<file path="src/rtl/mollusc_pkg.sv">
// Shared types for the mollusc core: machine word, fetch queue entry, reset PC.
package mollusc_pkg;

  localparam int XLEN = 32;

  typedef logic [XLEN-1:0] word_t;

  typedef struct packed {
    word_t pc;
    word_t instr;
  } fetch_entry_t;

  localparam word_t RESET_PC_DEFAULT = 32'h0000_0000;

endpackage

</file>
<file path="src/rtl/fetch_fifo.sv">
// Synchronous FIFO of fetch entries with flush (priority over push) and occupancy count.
module fetch_fifo
  import mollusc_pkg::*;
#(
  parameter int DEPTH = 4
) (
  input  logic                       clk,
  input  logic                       rst_n,
  input  logic                       flush,
  input  logic                       push,
  input  fetch_entry_t               push_data,
  input  logic                       pop,
  output fetch_entry_t               head,
  output logic [$clog2(DEPTH):0]     count
);

  localparam int AW = $clog2(DEPTH);
  localparam int CW = AW + 1;

  fetch_entry_t   store [DEPTH];
  logic [AW-1:0]  wr_ptr;
  logic [AW-1:0]  rd_ptr;

  assign head = store[rd_ptr];

  always_ff @(posedge clk or negedge rst_n) begin
    if (!rst_n) begin
      wr_ptr <= '0;
      rd_ptr <= '0;
      count  <= '0;
    end else if (flush) begin
      wr_ptr <= '0;
      rd_ptr <= '0;
      count  <= '0;
    end else begin
      if (push) wr_ptr <= wr_ptr + AW'(1);
      if (pop)  rd_ptr <= rd_ptr + AW'(1);
      count <= count + CW'(push) - CW'(pop);
    end
  end

  // Storage carries data only, so it is left out of reset.
  always_ff @(posedge clk) begin
    if (push && !flush) store[wr_ptr] <= push_data;
  end

endmodule

</file>
<file path="src/rtl/fetch_buffer.sv">
// Instruction prefetch buffer: sequential fetch issue, single in-flight read, jump flush.
// Optional FETCH_BUFFER_BYPASS_EN forwards a returning word straight to decode when the queue is empty.
module fetch_buffer
  import mollusc_pkg::*;
#(
  parameter int    DEPTH    = 4,
  parameter word_t RESET_PC = RESET_PC_DEFAULT
) (
  input  logic        clk,
  input  logic        rst_n,
  input  logic        jump,
  input  logic [31:0] jump_addr,
  output logic        mem_req,
  output logic [29:0] mem_addr,
  input  logic [31:0] mem_data,
  output logic        out_valid,
  output logic [31:0] out_instr,
  output logic [31:0] out_pc,
  input  logic        out_ready
);

  localparam int CW = $clog2(DEPTH) + 1;

  logic [CW-1:0] count;
  fetch_entry_t  head;
  fetch_entry_t  push_entry;
  logic          push;
  logic          pop;
  logic          empty;
  logic          issue;
  logic          inflight;
  word_t         fetch_pc;
  word_t         inflight_pc;
  word_t         jump_pc;
  logic          unused_jump_lsbs;

  assign unused_jump_lsbs = ^jump_addr[1:0];
  assign jump_pc          = {jump_addr[31:2], 2'b00};
  assign empty            = (count == '0);

  // Credit uses registered occupancy only; a pop this cycle frees nothing until next cycle.
  assign issue    = rst_n && (jump || ((count + CW'(inflight)) < CW'(DEPTH)));
  assign mem_req  = issue;
  assign mem_addr = jump ? jump_addr[31:2] : fetch_pc[31:2];

  assign push_entry = '{pc: inflight_pc, instr: mem_data};

`ifdef FETCH_BUFFER_BYPASS_EN
  logic byp;
  assign byp       = empty && inflight && !jump;
  assign out_valid = !jump && (!empty || byp);
  assign out_instr = !empty ? head.instr : (byp ? mem_data    : '0);
  assign out_pc    = !empty ? head.pc    : (byp ? inflight_pc : '0);
  assign push      = inflight && !jump && !(byp && out_ready);
`else
  assign out_valid = !jump && !empty;
  assign out_instr = empty ? '0 : head.instr;
  assign out_pc    = empty ? '0 : head.pc;
  assign push      = inflight && !jump;
`endif

  assign pop = out_valid && out_ready && !empty;

  fetch_fifo #(
    .DEPTH (DEPTH)
  ) u_fifo (
    .clk       (clk),
    .rst_n     (rst_n),
    .flush     (jump),
    .push      (push),
    .push_data (push_entry),
    .pop       (pop),
    .head      (head),
    .count     (count)
  );

  always_ff @(posedge clk or negedge rst_n) begin
    if (!rst_n) begin
      fetch_pc <= RESET_PC;
      inflight <= 1'b0;
    end else begin
      inflight <= issue;
      if (jump)       fetch_pc <= jump_pc + 32'd4;
      else if (issue) fetch_pc <= fetch_pc + 32'd4;
    end
  end

  // PC tag of the outstanding read; only meaningful while inflight is set.
  always_ff @(posedge clk) begin
    if (jump)       inflight_pc <= jump_pc;
    else if (issue) inflight_pc <= fetch_pc;
  end

endmodule

</file>
<file path="config.mk">
export PLATFORM = ihp-sg13g2
export DESIGN_NAME = fetch_buffer
export DESIGN_NICKNAME = d
export VERILOG_FILES = /design/src/rtl/mollusc_pkg.sv /design/src/rtl/fetch_fifo.sv /design/src/rtl/fetch_buffer.sv
export SDC_FILE = /design/constraint.sdc
export NUM_CORES = 1
export LEC_CHECK = 0
export ABC_CLOCK_PERIOD_IN_PS = 1400
export BUFFER_PORTS_ARGS = -buffer_cell sg13g2_buf_2
export CELL_PAD_IN_SITES_DETAIL_PLACEMENT = 1
export CELL_PAD_IN_SITES_GLOBAL_PLACEMENT = 2
export CORE_MARGIN = 20
export CORE_UTILIZATION = 44
export CTS_BUF_LIST = sg13g2_buf_8 sg13g2_buf_16
export CTS_CLUSTER_SIZE = 6
export DETAILED_ROUTE_END_ITERATION = 10
export HOLD_SLACK_MARGIN = 0.1
export MAX_ROUTING_LAYER = Metal4
export PLACE_DENSITY_LB_ADDON = 0.1
export SYNTH_ARGS = -nofsm -noshare
export SYNTH_HDL_FRONTEND = slang
export SYNTH_SLANG_ARGS = --single-unit
</file>
<file path="constraint.sdc">
create_clock -name clk -period 1.4 [get_ports clk]
set_input_delay 0.07 -clock clk [delete_from_list [all_inputs] [get_ports clk]]
set_output_delay 0.07 -clock clk [all_outputs]
set_load 0.1 [all_outputs]
</file>
== Word-level counts from Yosys, hierarchy flattened ==
Memories as Yosys holds them, arrays and structs flattened.
Index checks and enable logic that the tools add are counted.
W data, S select, Z words.

* Flip-flop bits (word level): 72
* Logic and storage cells: 43
* Bits in writable memories: 256
* Bits of input ports: 68
* Memories: 1

* Multiplexer cells: 14
* Add/subtract/negate cells: 7
* $lt $le $gt $ge: 1
* Reductions and logical operators: 13

{| class="wikitable"
|+ Memories
! name !! depth !! bits a word !! read ports !! clocked after memory_dff !! write ports !! RTL line !! source
|-
| u_fifo.store || 4 || 64 || 1 || 0 || 1 || fetch_fifo.sv:20 || <nowiki>fetch_entry_t store [DEPTH];</nowiki>
|}

{| class="wikitable"
|+ Operators by type and width
! cell !! count
|-
| $mux W32 || 6
|-
| $add A32 B3 Y32 const B || 2
|-
| $mux W30 || 1
|-
| $mux W2 || 4
|-
| $add A3 B1 Y3 || 2
|-
| $logic_and A1 B1 Y1 || 6
|-
| $reduce_bool A2 Y1 || 3
|-
| $add A2 B1 Y2 const B || 2
|-
| $logic_not A3 Y1 || 1
|-
| $lt A3 B3 Y1 const B || 1
|-
| $mux W3 || 1
|-
| $sub A3 B1 Y3 || 1
|-
| $logic_not A1 Y1 || 2
|-
| $mux W1 || 2
|-
| $logic_or A1 B1 Y1 || 1
|}

== Longest topological paths before layout ==
Gate-level depths: netlist of run 1.

* Depth in word-level cells: 7
* Depth in mapped cells: 10
* Mapped depth without buffers: 6

== Cells and area by module ==
From an unflattened synthesis of run 1, not the netlist that was laid out.

* Cell total of the unflattened synthesis: 1098
* Area, all modules: 28665.7 um^2

{| class="wikitable"
|+ Modules (own cells, without submodules)
! module !! sequential area each (um^2) !! area an instance (um^2) !! cells each !! instances
|-
| fetch_fifo || 12884.1 || 21709.3 || 662 || 1
|-
| fetch_buffer || 2988.3 || 6956.4 || 436 || 1
|}

== Worst setup path after synthesis of run 1 ==
Ideal clock, no wire load.

* Path type: register to output
* From: reg u_fifo.rd_ptr[0]
* To: out out_pc[23]
* Stages on the path, launching flop included: 5
* Data arrival time: 1.523 ns
* Setup slack: -0.193 ns
* Cells stage by stage: dfrbpq_1 buf_2 buf_1 mux4_1 nor2b_1

* Word-level cells in the longest chain between the ends: 2

{| class="wikitable"
|+ Ends and longest elaborated chain
! what !! RTL line !! source
|-
| from (decl) || fetch_fifo.sv:22 || <nowiki>logic [AW-1:0] rd_ptr;</nowiki>
|-
| from (signal assigned) || fetch_fifo.sv:37 || <nowiki>if (pop) rd_ptr <= rd_ptr + AW'(1);</nowiki>
|-
| $mem_v2 Z4 W64 || -- ||
|-
| $mux W32 || fetch_buffer.sv:58 || <nowiki>assign out_pc = empty ? '0 : head.pc;</nowiki>
|-
| to (decl) || fetch_buffer.sv:18 || <nowiki>output logic [31:0] out_pc,</nowiki>
|}

No other way between the ends.

== Final worst setup path of run 1 ==
* From: in jump
* To: mem u_fifo.store[1][8] in the netlist's numbering

* Word-level cells in the longest chain between the ends: 5

{| class="wikitable"
|+ Ends and longest elaborated chain
! what !! RTL line !! source
|-
| from (decl) || fetch_buffer.sv:11 || <nowiki>input logic jump,</nowiki>
|-
| $logic_not A1 Y1 (*) || fetch_fifo.sv:44, fetch_buffer.sv:59 ||
|-
| $logic_and A1 B1 Y1 || fetch_buffer.sv:59 || <nowiki>assign push = inflight && !jump;</nowiki>
|-
| $logic_and A1 B1 Y1 (*) || fetch_fifo.sv:44 || <nowiki>if (push && !flush) store[wr_ptr] <= push_data;</nowiki>
|-
| $mux W1 (*) || fetch_fifo.sv:44 ||
|-
| $mux W1 (implied by the code) (*) || fetch_fifo.sv:44 ||
|-
| to (decl) || fetch_fifo.sv:20 ||
|}

Mark *: on every way between the ends. The rest lies on a longest branch, timed or not.

==> results_dict.tcl, run 1 <==
set metrics [dict create \
    timing.critical_path.to_type "register" \
    layout-drive-gt1-share_pct 24.6 \
    syn_area_per_cell_um2 25.5 \
    hp-class "primary input to register" \
    relative_contribution_of_the_clock_network_to_total_power_pct 25.9 \
    post_route_utilization_pct 63.8 \
    root_buffer_cell "sg13g2_buf_8" \
    worst_hold_margin_ns 0.114 \
    wl_per_cell_um 31.7 \
    ys_types 34 \
    grt_setup_unrepaired "yes" \
    synth_area_um2 27000 \
    dr.first_iter.drc_count 351 \
    relSlewSlack_pct 89.7 \
    synth_top_area_cell "sg13g2_dfrbpq_1" \
    fin_skew_ns 0.00893 \
    dp.cells 1557 \
    hold_violations 0 \
    tightestPinTransition_ns 0.257 \
    core_area_um2 59800 \
    synthesis.instances 1058 \
    number_of_buffers_added_on_ports 159 \
    final.min_clock_period_ns 1.39 \
    grt_remaining_overflow 0 \
    cts-root-to-sink-buffers 3 \
    die_x_um 288 \
    io_pins 164 \
    floorplan.tapcells 0 \
    cp-start-kind "primary input" \
    route.vias.total 9555 \
    max_fanout_violation_count 0 \
    achievable-frequency_mhz 719 \
    numCtsBuffers 62 \
    fin_crit_share_pct 99.3 \
    share_seq_of_total_power_pct 47.7 \
    ctsHtreeMaxLevel 3 \
    layout_area_growth_over_synthesis_pct 41.5 \
    die_y_um 288 \
    pwr-share-comb_pct 26.4 \
    cell_count_of_the_worst_hold_path 4 \
    first_global_vias 11086 \
    max_cap_viol_count 0 \
    required_ns 1.60 \
    cellLeakagePower_nw 1620 \
    power.net_switching_w 0.00799 \
    post-route-drc-count 0 \
    synth_sequential_area_ratio_pct 57.4 \
    antenna_found_initial 0 \
    clk-insertion-delay-late_ns 0.33 \
    start_util_pct 45.1 \
    post_drt_via_cell_ratio 5.69 \
    yosys-top-cells-area "sg13g2_dfrbpq_1, sg13g2_mux2_1, sg13g2_mux4_1" \
    layout.nets 1744 \
    clock_tree_from_tritoncts "done" \
    layout.filler_cells 3122 \
    outcome "complete, no violations" \
    yosysWarnings 1 \
    postPlaceCellArea_um2 34100 \
    gr_util_all_layers_pct 11.7 \
    finalWeightedCongestion 0.670 \
    power-per-cell-area_nw_per_um2 921 \
    ys_dominant_reg_cell "sg13g2_dfrbpq_1" \
    drt_first_pass_iters 4 \
    worst_setup_hold_path_clk_slew_ns 0.02 \
    maxSlewViolCount 0 \
    yosys_register_bits 316 \
    fp-row-count 64 \
    total_power_w 0.0351 \
    power_report.internal_total_w 0.0271 \
    ant_nets 0 \
    vdd_drop_max_uv 13000 \
    fin_cells 1678 \
    synth_top_area_share_pct 57.4 \
    clock-sinks 316 \
    insertedDiodeCount 0 \
    totalWireLength_um 53200 \
    setup-violations-final 0 \
    worst-path-max-fanout 8 \
    grt_first_pass_wirelength_um 81700 \
    critical_path_arrival_ns 1.59 \
    sw_frac_of_total_pct 22.7 \
    dp_hpwl_um 40000 \
    grt_start_max_net_pins 9 \
    rr_worst_depth 7 \
    finalInstanceArea_um2 38100 \
    timing_worst_setup_path_type "primary input to register" \
    dieArea_um2 82700 \
]
-- cell families after synthesis --
group | count (synthesis) | synth area share (%)
mux | 362 | 29.0
flops | 316 | 57.4
simple gates | 193 | 6.56
buf+inv | 95 | 3.25
compound gates | 59 | 2.07
xor+xnor | 31 | 1.67
other cells | 2 | 0.0539
-- state kept, by name, summed over array words and instances (netlist names) --
register / cells
u_fifo.count: 3
fetch_pc: 30
u_fifo.wr_ptr: 2
u_fifo.store: 248
inflight: 1
u_fifo.rd_ptr: 2
inflight_pc: 30
-- final cells by class --
type                       instances  area, um^2  area share, %
multi-input combinational        645       10900           28.5
timing repair buffer             361        6940           18.2
clock buffer                      65        2750           7.22
clock inverter                     1        7.26         0.0190
inverter                          10        56.2          0.148
tie                              280        2030           5.33
sequential                       316       15500           40.6
-- cell usage after synthesis (all sizes together) (8+ instances only) --
master  number
dfrbpq     316
mux2       300
xnor2       22
nor3         8
nor2b       67
o21ai       24
xor2         9
a21oi       29
nand2       33
nand4        9
nor4         9
buf         85
inv         10
nand2b      10
nand3       11
nor2        35
mux4        62
-- final timing paths --
path	to	startpoint	slack (ns)
max	u_fifo.store[1][8]	jump	0.009
min	inflight_pc[21]	jump_addr[21]	0.11
max reg2reg	fetch_pc[27]	fetch_pc[17]	0.07
min reg2reg	fetch_pc[30]	fetch_pc[30]	0.28
max in group asynchronous	u_fifo.wr_ptr[0]	rst_n	0.38
min in group asynchronous	fetch_pc[4]	rst_n	0.41
-- metrics by stage --
stage / worst slack, ns / TNS, ns
after floorplan: 0.00387 / 0
after global placement: 0.0314 / 0
after detailed placement: 0.00977 / 0
after CTS: -0.0152 / -0.0676
after global routing: -0.0370 / -0.331
final: 0.00912 / 0
-- what timing repair did --
action / CTS / global route
hold endpoints to repair: 146 / 0
pin swaps: 1 / 4
setup buffers: 1 / 11
hold buffers: 43 / 0
endpoints found under the setup margin: 61 / 194
resized for setup: 32 / 44
-- placed cells by master, fill, tap and decap left out, drive strengths merged, types with 9 or more instances in the layout --
cell type / count
o21ai: 24
nand4: 9
dfrbpq: 316
nor2: 35
mux4: 62
nand2b: 10
nand2: 33
buf: 383
nand3: 11
xor2: 9
mux2: 300
nor2b: 67
xnor2: 22
a21oi: 29
dlygate4sd3: 43
inv: 11
nor4: 9
tiehi: 278
-- power by group through the flow --
| stage | clock (W) | sequential [W] | combinational (W) |
|---|---|---|---|
| 6_report | 0.00910 | 0.0168 | 0.00927 |
| 5_1_grt | 0.00951 | 0.0170 | 0.00973 |
| 4_1_cts | 0.00919 | 0.0168 | 0.00918 |
| 3_5_place_dp | 0 | 0.0168 | 0.00895 |
| 3_3_place_gp | 0 | 0.0168 | 0.00886 |
| 2_1_floorplan | 0 | 0.0164 | 0.00576 |
-- critical path, cell delays in order --
cell	delay (ns)
sg13g2_buf_2	0.08
sg13g2_buf_8	0.09
sg13g2_dlygate4sd3_1	0.40
sg13g2_buf_1	0.12
sg13g2_nand3b_1	0.18
sg13g2_nor2_2	0.14
sg13g2_buf_8	0.12
sg13g2_buf_1	0.18
sg13g2_mux2_1	0.21
-- per-layer routing --
| layer | routed length (um) | GRT usage (%) | up-vias |
|---|---|---|---|
| Metal1 | - | - | 5088 |
| Metal5 | 0 | - | - |
| Metal2 | 29000 | 20.7 | 4409 |
| Metal3 | 23600 | 13.7 | 58 |
| Metal4 | 471 | 0.0889 | 0 |
No activity file was read; power rests on OpenSTA's default activity.
==> run 2, diff against run 1 <==
- ABC_CLOCK_PERIOD_IN_PS: 1400 -> 1200
- CORE_UTILIZATION: 44 -> 40
- clock period: 1.4 -> 1.2 ns (I/O delays scaled with it)
==> run 2 against run 1 <==
Net effect: sequential share of layout area is 2.4 points lower; global-route usage is 0.52 points lower; critical path type is now register to output port; core utilization is 2.0 points lower; flip-flop and latch count stayed put; the run now ends with negative setup slack unresolved.
==> results_dict.tcl, run 2 (synthesized netlist as in run 1, its figures left out) <==
set metrics [dict create \
    outcome "finished, violations left" \
    violated_checks "negative setup slack" \
    cts-root-to-sink-buffers 3 \
    dp_hpwl_um 41700 \
    die_y_um 300 \
    ant_nets 0 \
    leading_cell_types_in_the_layout_fill_and_taps_excluded "sg13g2_dfrbpq_1, sg13g2_mux2_1, sg13g2_tiehi" \
    finalWeightedCongestion 0.675 \
    worst-path-max-fanout 8 \
    drt_first_pass_iters 4 \
    die_x_um 300 \
    regMostFlops "u_fifo.store" \
    gr_util_all_layers_pct 11.2 \
    clock-sinks 316 \
    total_area_of_multi_input_combinational_cells_um2 11100 \
    register_area_um2 15500 \
    start_util_pct 41.1 \
    core_area_um2 65600 \
    floorplan.tapcells 0 \
    critical-path-max-stage-delay_ns 0.22 \
    maxSlewViolCount 0 \
    tightestPinTransition_ns 0.267 \
    postPlaceCellArea_um2 35100 \
    grt_first_pass_wirelength_um 84900 \
    layout.nets 1835 \
    largest_register_ffs 248 \
    layout-drive-gt1-share_pct 29.3 \
    fin_crit_share_pct 114 \
    post_drt_via_cell_ratio 5.51 \
    route.vias.total 9754 \
    worst_path_buf_inv 4 \
    timing.critical_path.to_type "output port" \
    achievable-frequency_mhz 728 \
    max_cap_viol_count 0 \
    power-per-cell-area_nw_per_um2 1040 \
    vdd_drop_max_uv 20600 \
    dieArea_um2 89700 \
    routed-wl-metal3_um 25300 \
    cp_slowest_cell "sg13g2_mux4_1" \
    setup-violations-final 112 \
    required_ns 1.14 \
    cellLeakagePower_nw 1880 \
    io_pins 164 \
    reg_top3 "u_fifo.store (248), fetch_pc (30), inflight_pc (30)" \
    metal2Wirelength_um 30100 \
    wl_metal4_um 318 \
    number_of_buffers_added_on_ports 159 \
    grt_start_max_net_pins 9 \
    final_common_cell "sg13g2_dfrbpq_1" \
    critical_path_arrival_ns 1.31 \
    grt_setup_unrepaired "yes" \
    root_buffer_cell "sg13g2_buf_8" \
    fin_skew_ns 0.0105 \
    clk-insertion-delay-late_ns 0.33 \
    insertedDiodeCount 0 \
    dr.first_iter.drc_count 242 \
    fp-row-count 67 \
    grt_remaining_overflow 0 \
    worst_setup_hold_path_clk_slew_ns 0.02 \
    final.min_clock_period_ns 1.37 \
    path_delay_family "buffers and inverters" \
    most_frequent_cell_on_the_critical_path "sg13g2_buf_16" \
    wl_per_cell_um 31.5 \
    worstPathCellList "buf_16 -> buf_8 -> buf_16 -> mux4_1 -> nor2b_2 -> buf_16" \
    max_fanout_violation_count 0 \
    layout.filler_cells 3501 \
    numCtsBuffers 62 \
    relSlewSlack_pct 89.3 \
    totalWireLength_um 55700 \
    ctsHtreeMaxLevel 3 \
    clock_tree_from_tritoncts "done" \
    hold_violations 0 \
    post-route-worst-setup-slack_ns -0.173 \
    cp-start-kind "register" \
    finalInstanceArea_um2 40500 \
    hp-class "primary input to register" \
    first_global_vias 11344 \
    antenna_found_initial 0 \
    layout_area_growth_over_synthesis_pct 50.3 \
    setup_total_negative_slack_ns -8.45 \
    post-route-drc-count 0 \
    timing_worst_setup_path_type "register to output port" \
]
[run 2: final cells by class]
class                           count  area share (%)
Sequential cell                   316            38.3
Multi-Input combinational cell    645            27.4
Timing Repair Buffer              452            22.4
Clock buffer                       65            6.79
Tie cell                          280            5.02
Inverter                           10           0.139
Clock inverter                      1          0.0179
[run 2: timing repair]
item,4_1_cts,5_1_grt
gates cloned,0,0
hold buffers,50,1
setup buffers,26,28
setup endpoints to repair,95,231
hold endpoints to repair,150,1
pin swaps,15,19
gates resized for setup,83,89
[run 2: report_power, final]
group          internal (W)  switching (W)  total (W)
Combinational       0.00671        0.00504     0.0117
Sequential           0.0184        0.00116     0.0195
Clock               0.00727        0.00341     0.0107
Total                0.0324        0.00961     0.0420
[run 2: stage by stage]
step | instances | hold WS (ns) | total power (W) | utilization [%] | setup slack, ns
5_1_grt | 1769 | 0.111 | 0.0433 | 61.7 | -0.268
6_report | 1769 | 0.134 | 0.0420 | 61.7 | -0.173
3_5_place_dp | 1604 | 0.279 | 0.0306 | 53.5 | -0.158
3_3_place_gp | 1604 | 0.275 | 0.0304 | 53.5 | -0.126
4_1_cts | 1745 | 0.100 | 0.0420 | 60.5 | -0.186
2_1_floorplan | 1336 | 0.157 | 0.0259 | - | -0.111
[run 2: worst reg2reg max path, stage by stage, from the launching register on]
cell and delay, ns:
sg13g2_dfrbpq_2 0.19, sg13g2_nand2b_1 0.08, sg13g2_o21ai_1 0.12, sg13g2_buf_1 0.10, sg13g2_nand4_1 0.12, sg13g2_buf_4 0.13
sg13g2_buf_4 0.09, sg13g2_nor4_2 0.14, sg13g2_xnor2_1 0.12, sg13g2_a21oi_1 0.08
[run 2: worst paths after layout]
path / from / to / slack, ns / cells past startpoint
min in group asynchronous: rst_n / fetch_pc[22] / 0.37 / 2
worst min-delay path: jump_addr[18] / inflight_pc[18] / 0.13 / 3
worst min register to register: fetch_pc[27] / fetch_pc[27] / 0.29 / 2
worst max register to register: fetch_pc[14] / fetch_pc[24] / -0.08 / 9
worst max-delay path: u_fifo.rd_ptr[0] / out_instr[23] / -0.17 / 6
max in group asynchronous: rst_n / fetch_pc[19] / 0.29 / 4
[run 2: metal layers]
layer / up-vias / part of all wire [%] / track usage (%)
Metal1: 5271 / - / -
Metal2: 4438 / 54 / 19.3
Metal3: 45 / 45 / 13.6
Metal4: 0 / 0.57 / 0.0431
Metal5: - / 0 / -
==> run 3, diff against run 2 <==
--- a/config.mk
+++ b/config.mk
@@ -13,9 +13,10 @@
 export CORE_UTILIZATION = 40
 export CTS_BUF_LIST = sg13g2_buf_8 sg13g2_buf_16
-export CTS_CLUSTER_SIZE = 6
+export CTS_CLUSTER_SIZE = 4
 export DETAILED_ROUTE_END_ITERATION = 10
 export HOLD_SLACK_MARGIN = 0.1
 export MAX_ROUTING_LAYER = Metal4
 export PLACE_DENSITY_LB_ADDON = 0.1
+export SETUP_SLACK_MARGIN = 0.2
 export SYNTH_ARGS = -nofsm -noshare
 export SYNTH_HDL_FRONTEND = slang
==> constraint.sdc (replaced) <==
create_clock -name clk -period 1.2 [get_ports clk]
set_input_delay 0.06 -clock clk [delete_from_list [all_inputs] [get_ports clk]]
set_output_delay 0.06 -clock clk [all_outputs]
set_load 0.005 [all_outputs]
==> run 3 against run 2 <==
Net effect: the run ends with max-fanout violations, negative setup slack unresolved; clock skew down 0.0035 ns; clock power up 49%; routed wire length up 4.3%; flip-flop and latch count unchanged; final cell count up 6.0%; critical path depth unchanged; total power up 1.1%; sequential share of layout area down 0.46 points; core utilization up 0.84 points; worst setup slack better by 0.032 ns; cell area up 1.4%.
==> results_dict.tcl, run 3 (synthesized netlist as in run 1, its figures left out) <==
set metrics [dict create \
    grt_remaining_overflow 0 \
    power.net_switching_w 0.00771 \
    critical-path-max-stage-delay_ns 0.24 \
    route.vias.total 10222 \
    timing_worst_setup_path_type "register to output port" \
    number_of_buffers_added_on_ports 159 \
    r2r_end "fetch_pc[28]" \
    total_area_of_multi_input_combinational_cells_um2 10900 \
    largest_register_ffs 248 \
    io_pins 164 \
    post_route_utilization_pct 62.5 \
    first_global_vias 11653 \
    outcome "finished, violations left" \
    critical_path_arrival_ns 1.28 \
    grt_first_pass_wirelength_um 87000 \
    critical_register_to_register_path_startpoint "fetch_pc[15]" \
    ctsHtreeMaxLevel 4 \
    hold_path.startpoint "jump_addr[5]" \
    insertedDiodeCount 0 \
    most_frequent_cell_on_the_critical_path "sg13g2_buf_8" \
    power_report.internal_total_w 0.0347 \
    power-per-cell-area_nw_per_um2 1030 \
    max_cap_viol_count 0 \
    dieArea_um2 89700 \
    tightestPinTransition_ns 0.249 \
    die_y_um 300 \
    hold_violations 0 \
    max_fanout_violation_count 1 \
    achievable-frequency_mhz 746 \
    register_area_um2 15500 \
    worst_path_buf_inv 4 \
    antenna_found_initial 0 \
    clock-sinks 316 \
    relative_contribution_of_the_clock_network_to_total_power_pct 37.5 \
    wl_per_cell_um 31.0 \
    worst_setup_hold_path_clk_slew_ns 0.02 \
    violated_checks "max-fanout violations, negative setup slack" \
    grt_start_max_net_pins 17 \
    startpoint "u_fifo.rd_ptr[0]" \
    cp_slowest_cell "sg13g2_mux4_1" \
    totalWireLength_um 58100 \
    dr.first_iter.drc_count 280 \
    total_power_w 0.0424 \
    required_ns 1.14 \
    rr_worst_depth 9 \
    relSlewSlack_pct 90.1 \
    root_buffer_cell "sg13g2_buf_8" \
    clk-insertion-delay-late_ns 0.40 \
    layout.filler_cells 3560 \
    cts-root-to-sink-buffers 3 \
    leading_cell_types_in_the_layout_fill_and_taps_excluded "sg13g2_dfrbpq_1, sg13g2_mux2_1, sg13g2_tiehi" \
    start_util_pct 41.1 \
    vdd_drop_max_uv 14000 \
    pwr-share-comb_pct 16.4 \
    post-route-drc-count 0 \
    post_drt_via_cell_ratio 5.45 \
    cellLeakagePower_nw 1820 \
    pre_cts_ws_ns -0.173 \
    clock_tree_from_tritoncts "done" \
    cell_count_of_the_worst_hold_path 4 \
    drt_first_pass_iters 4 \
    final.min_clock_period_ns 1.34 \
    gr_util_all_layers_pct 11.5 \
    fin_skew_ns 0.00702 \
    fp-row-count 67 \
    worst_hold_margin_ns 0.0952 \
    finalWeightedCongestion 0.666 \
    layout-drive-gt1-share_pct 29.1 \
    post-route-worst-setup-slack_ns -0.141 \
    share_seq_of_total_power_pct 46.1 \
    layout_area_growth_over_synthesis_pct 52.3 \
    worst-path-max-fanout 8 \
    grt_setup_unrepaired "yes" \
    layout.nets 1945 \
    cp-start-kind "register" \
    sw_frac_of_total_pct 18.2 \
    worst-path-stages 6 \
    timing.critical_path.to_type "output port" \
    min_delay_worst_endpoint "inflight_pc[5]" \
    numCtsBuffers 96 \
    floorplan.tapcells 0 \
    die_x_um 300 \
    reg_top3 "u_fifo.store (248), fetch_pc (30), inflight_pc (30)" \
    ant_nets 0 \
    fin_crit_share_pct 112 \
    hold_buffers 58 \
    dp_hpwl_um 40700 \
    path_delay_family "buffers and inverters" \
    maxSlewViolCount 0 \
    core_area_um2 65600 \
    rrSetupSlack_ns -0.10 \
    postPlaceCellArea_um2 32500 \
    finalInstanceArea_um2 41100 \
    regMostFlops "u_fifo.store" \
    setup-violations-final 86 \
    hp-class "primary input to register" \
    worstPathCellList "buf_8 -> buf_8 -> buf_16 -> mux4_1 -> nor2b_2 -> buf_2" \
    final_common_cell "sg13g2_dfrbpq_1" \
]
-- run 3: changes by cell type in the layout (fill, tap and decap cells not counted), sizes merged --
cell,before,now
dlygate4sd3,51,58
buf,466,567
inv,11,10
-- run 3: what timing repair did --
action,CTS,global route
resized for setup,217,84
endpoints found under the setup margin,383,405
setup buffers,67,34
endpoints found under the hold margin,183,2
pin swaps,52,32
-- run 3: worst max path at each step --
stage	end	slack [ns]
floorplan	fetch_pc[25]	0.04
global placement	fetch_pc[25]	-0.14
detailed placement	fetch_pc[28]	-0.17
CTS	out_instr[18]	-0.17
global route	out_instr[18]	-0.23
finish	out_instr[18]	-0.14
-- run 3: final cells by class --
cell class,count,share of cell area (%)
multi-input cells,645,26.5
flip-flops and latches,316,37.8
repair buffers,528,19.9
tie cells,280,4.95
clock buffers,97,10.7
inverters,10,0.137
-- run 3: power groups by stage --
| stage | Combinational (W) | Clock, W | Sequential [W] |
|---|---|---|---|
| 3_3_place_gp | 0.00577 | 0 | 0.0196 |
| 3_5_place_dp | 0.00586 | 0 | 0.0197 |
| 2_1_floorplan | 0.00404 | 0 | 0.0192 |
| 6_report | 0.00695 | 0.0159 | 0.0196 |
| 5_1_grt | 0.00751 | 0.0165 | 0.0198 |
| 4_1_cts | 0.00664 | 0.0160 | 0.0196 |
-- run 3: metal layers --
layer / routed length (um) / share of wire (%) / vias up / GRT usage (%)
Metal1: - / - / 5496 / -
Metal2: 31800 / 55 / 4683 / 20.5
Metal3: 25800 / 44 / 43 / 13.6
Metal4: 480 / 0.83 / 0 / 0
Metal5: 0 / 0 / - / -
-- run 3: metrics by stage --
stage | TNS [ns] | instances
floorplan | 0 | 1336
detailed placement | -7.20 | 1620
finish | -6.73 | 1876
global placement | -4.12 | 1620
global route | -16.09 | 1876
CTS | -8.46 | 1842
-- run 3: worst reg2reg max path: stages, from the launching register on --
cell and delay, ns:
sg13g2_dfrbpq_2 0.19, sg13g2_nand2_1 0.06, sg13g2_o21ai_1 0.16, sg13g2_nand4_1 0.18, sg13g2_buf_4 0.14, sg13g2_buf_1 0.08, sg13g2_buf_2 0.08, sg13g2_nor4_2 0.10
sg13g2_xnor2_1 0.12, sg13g2_a21oi_1 0.07
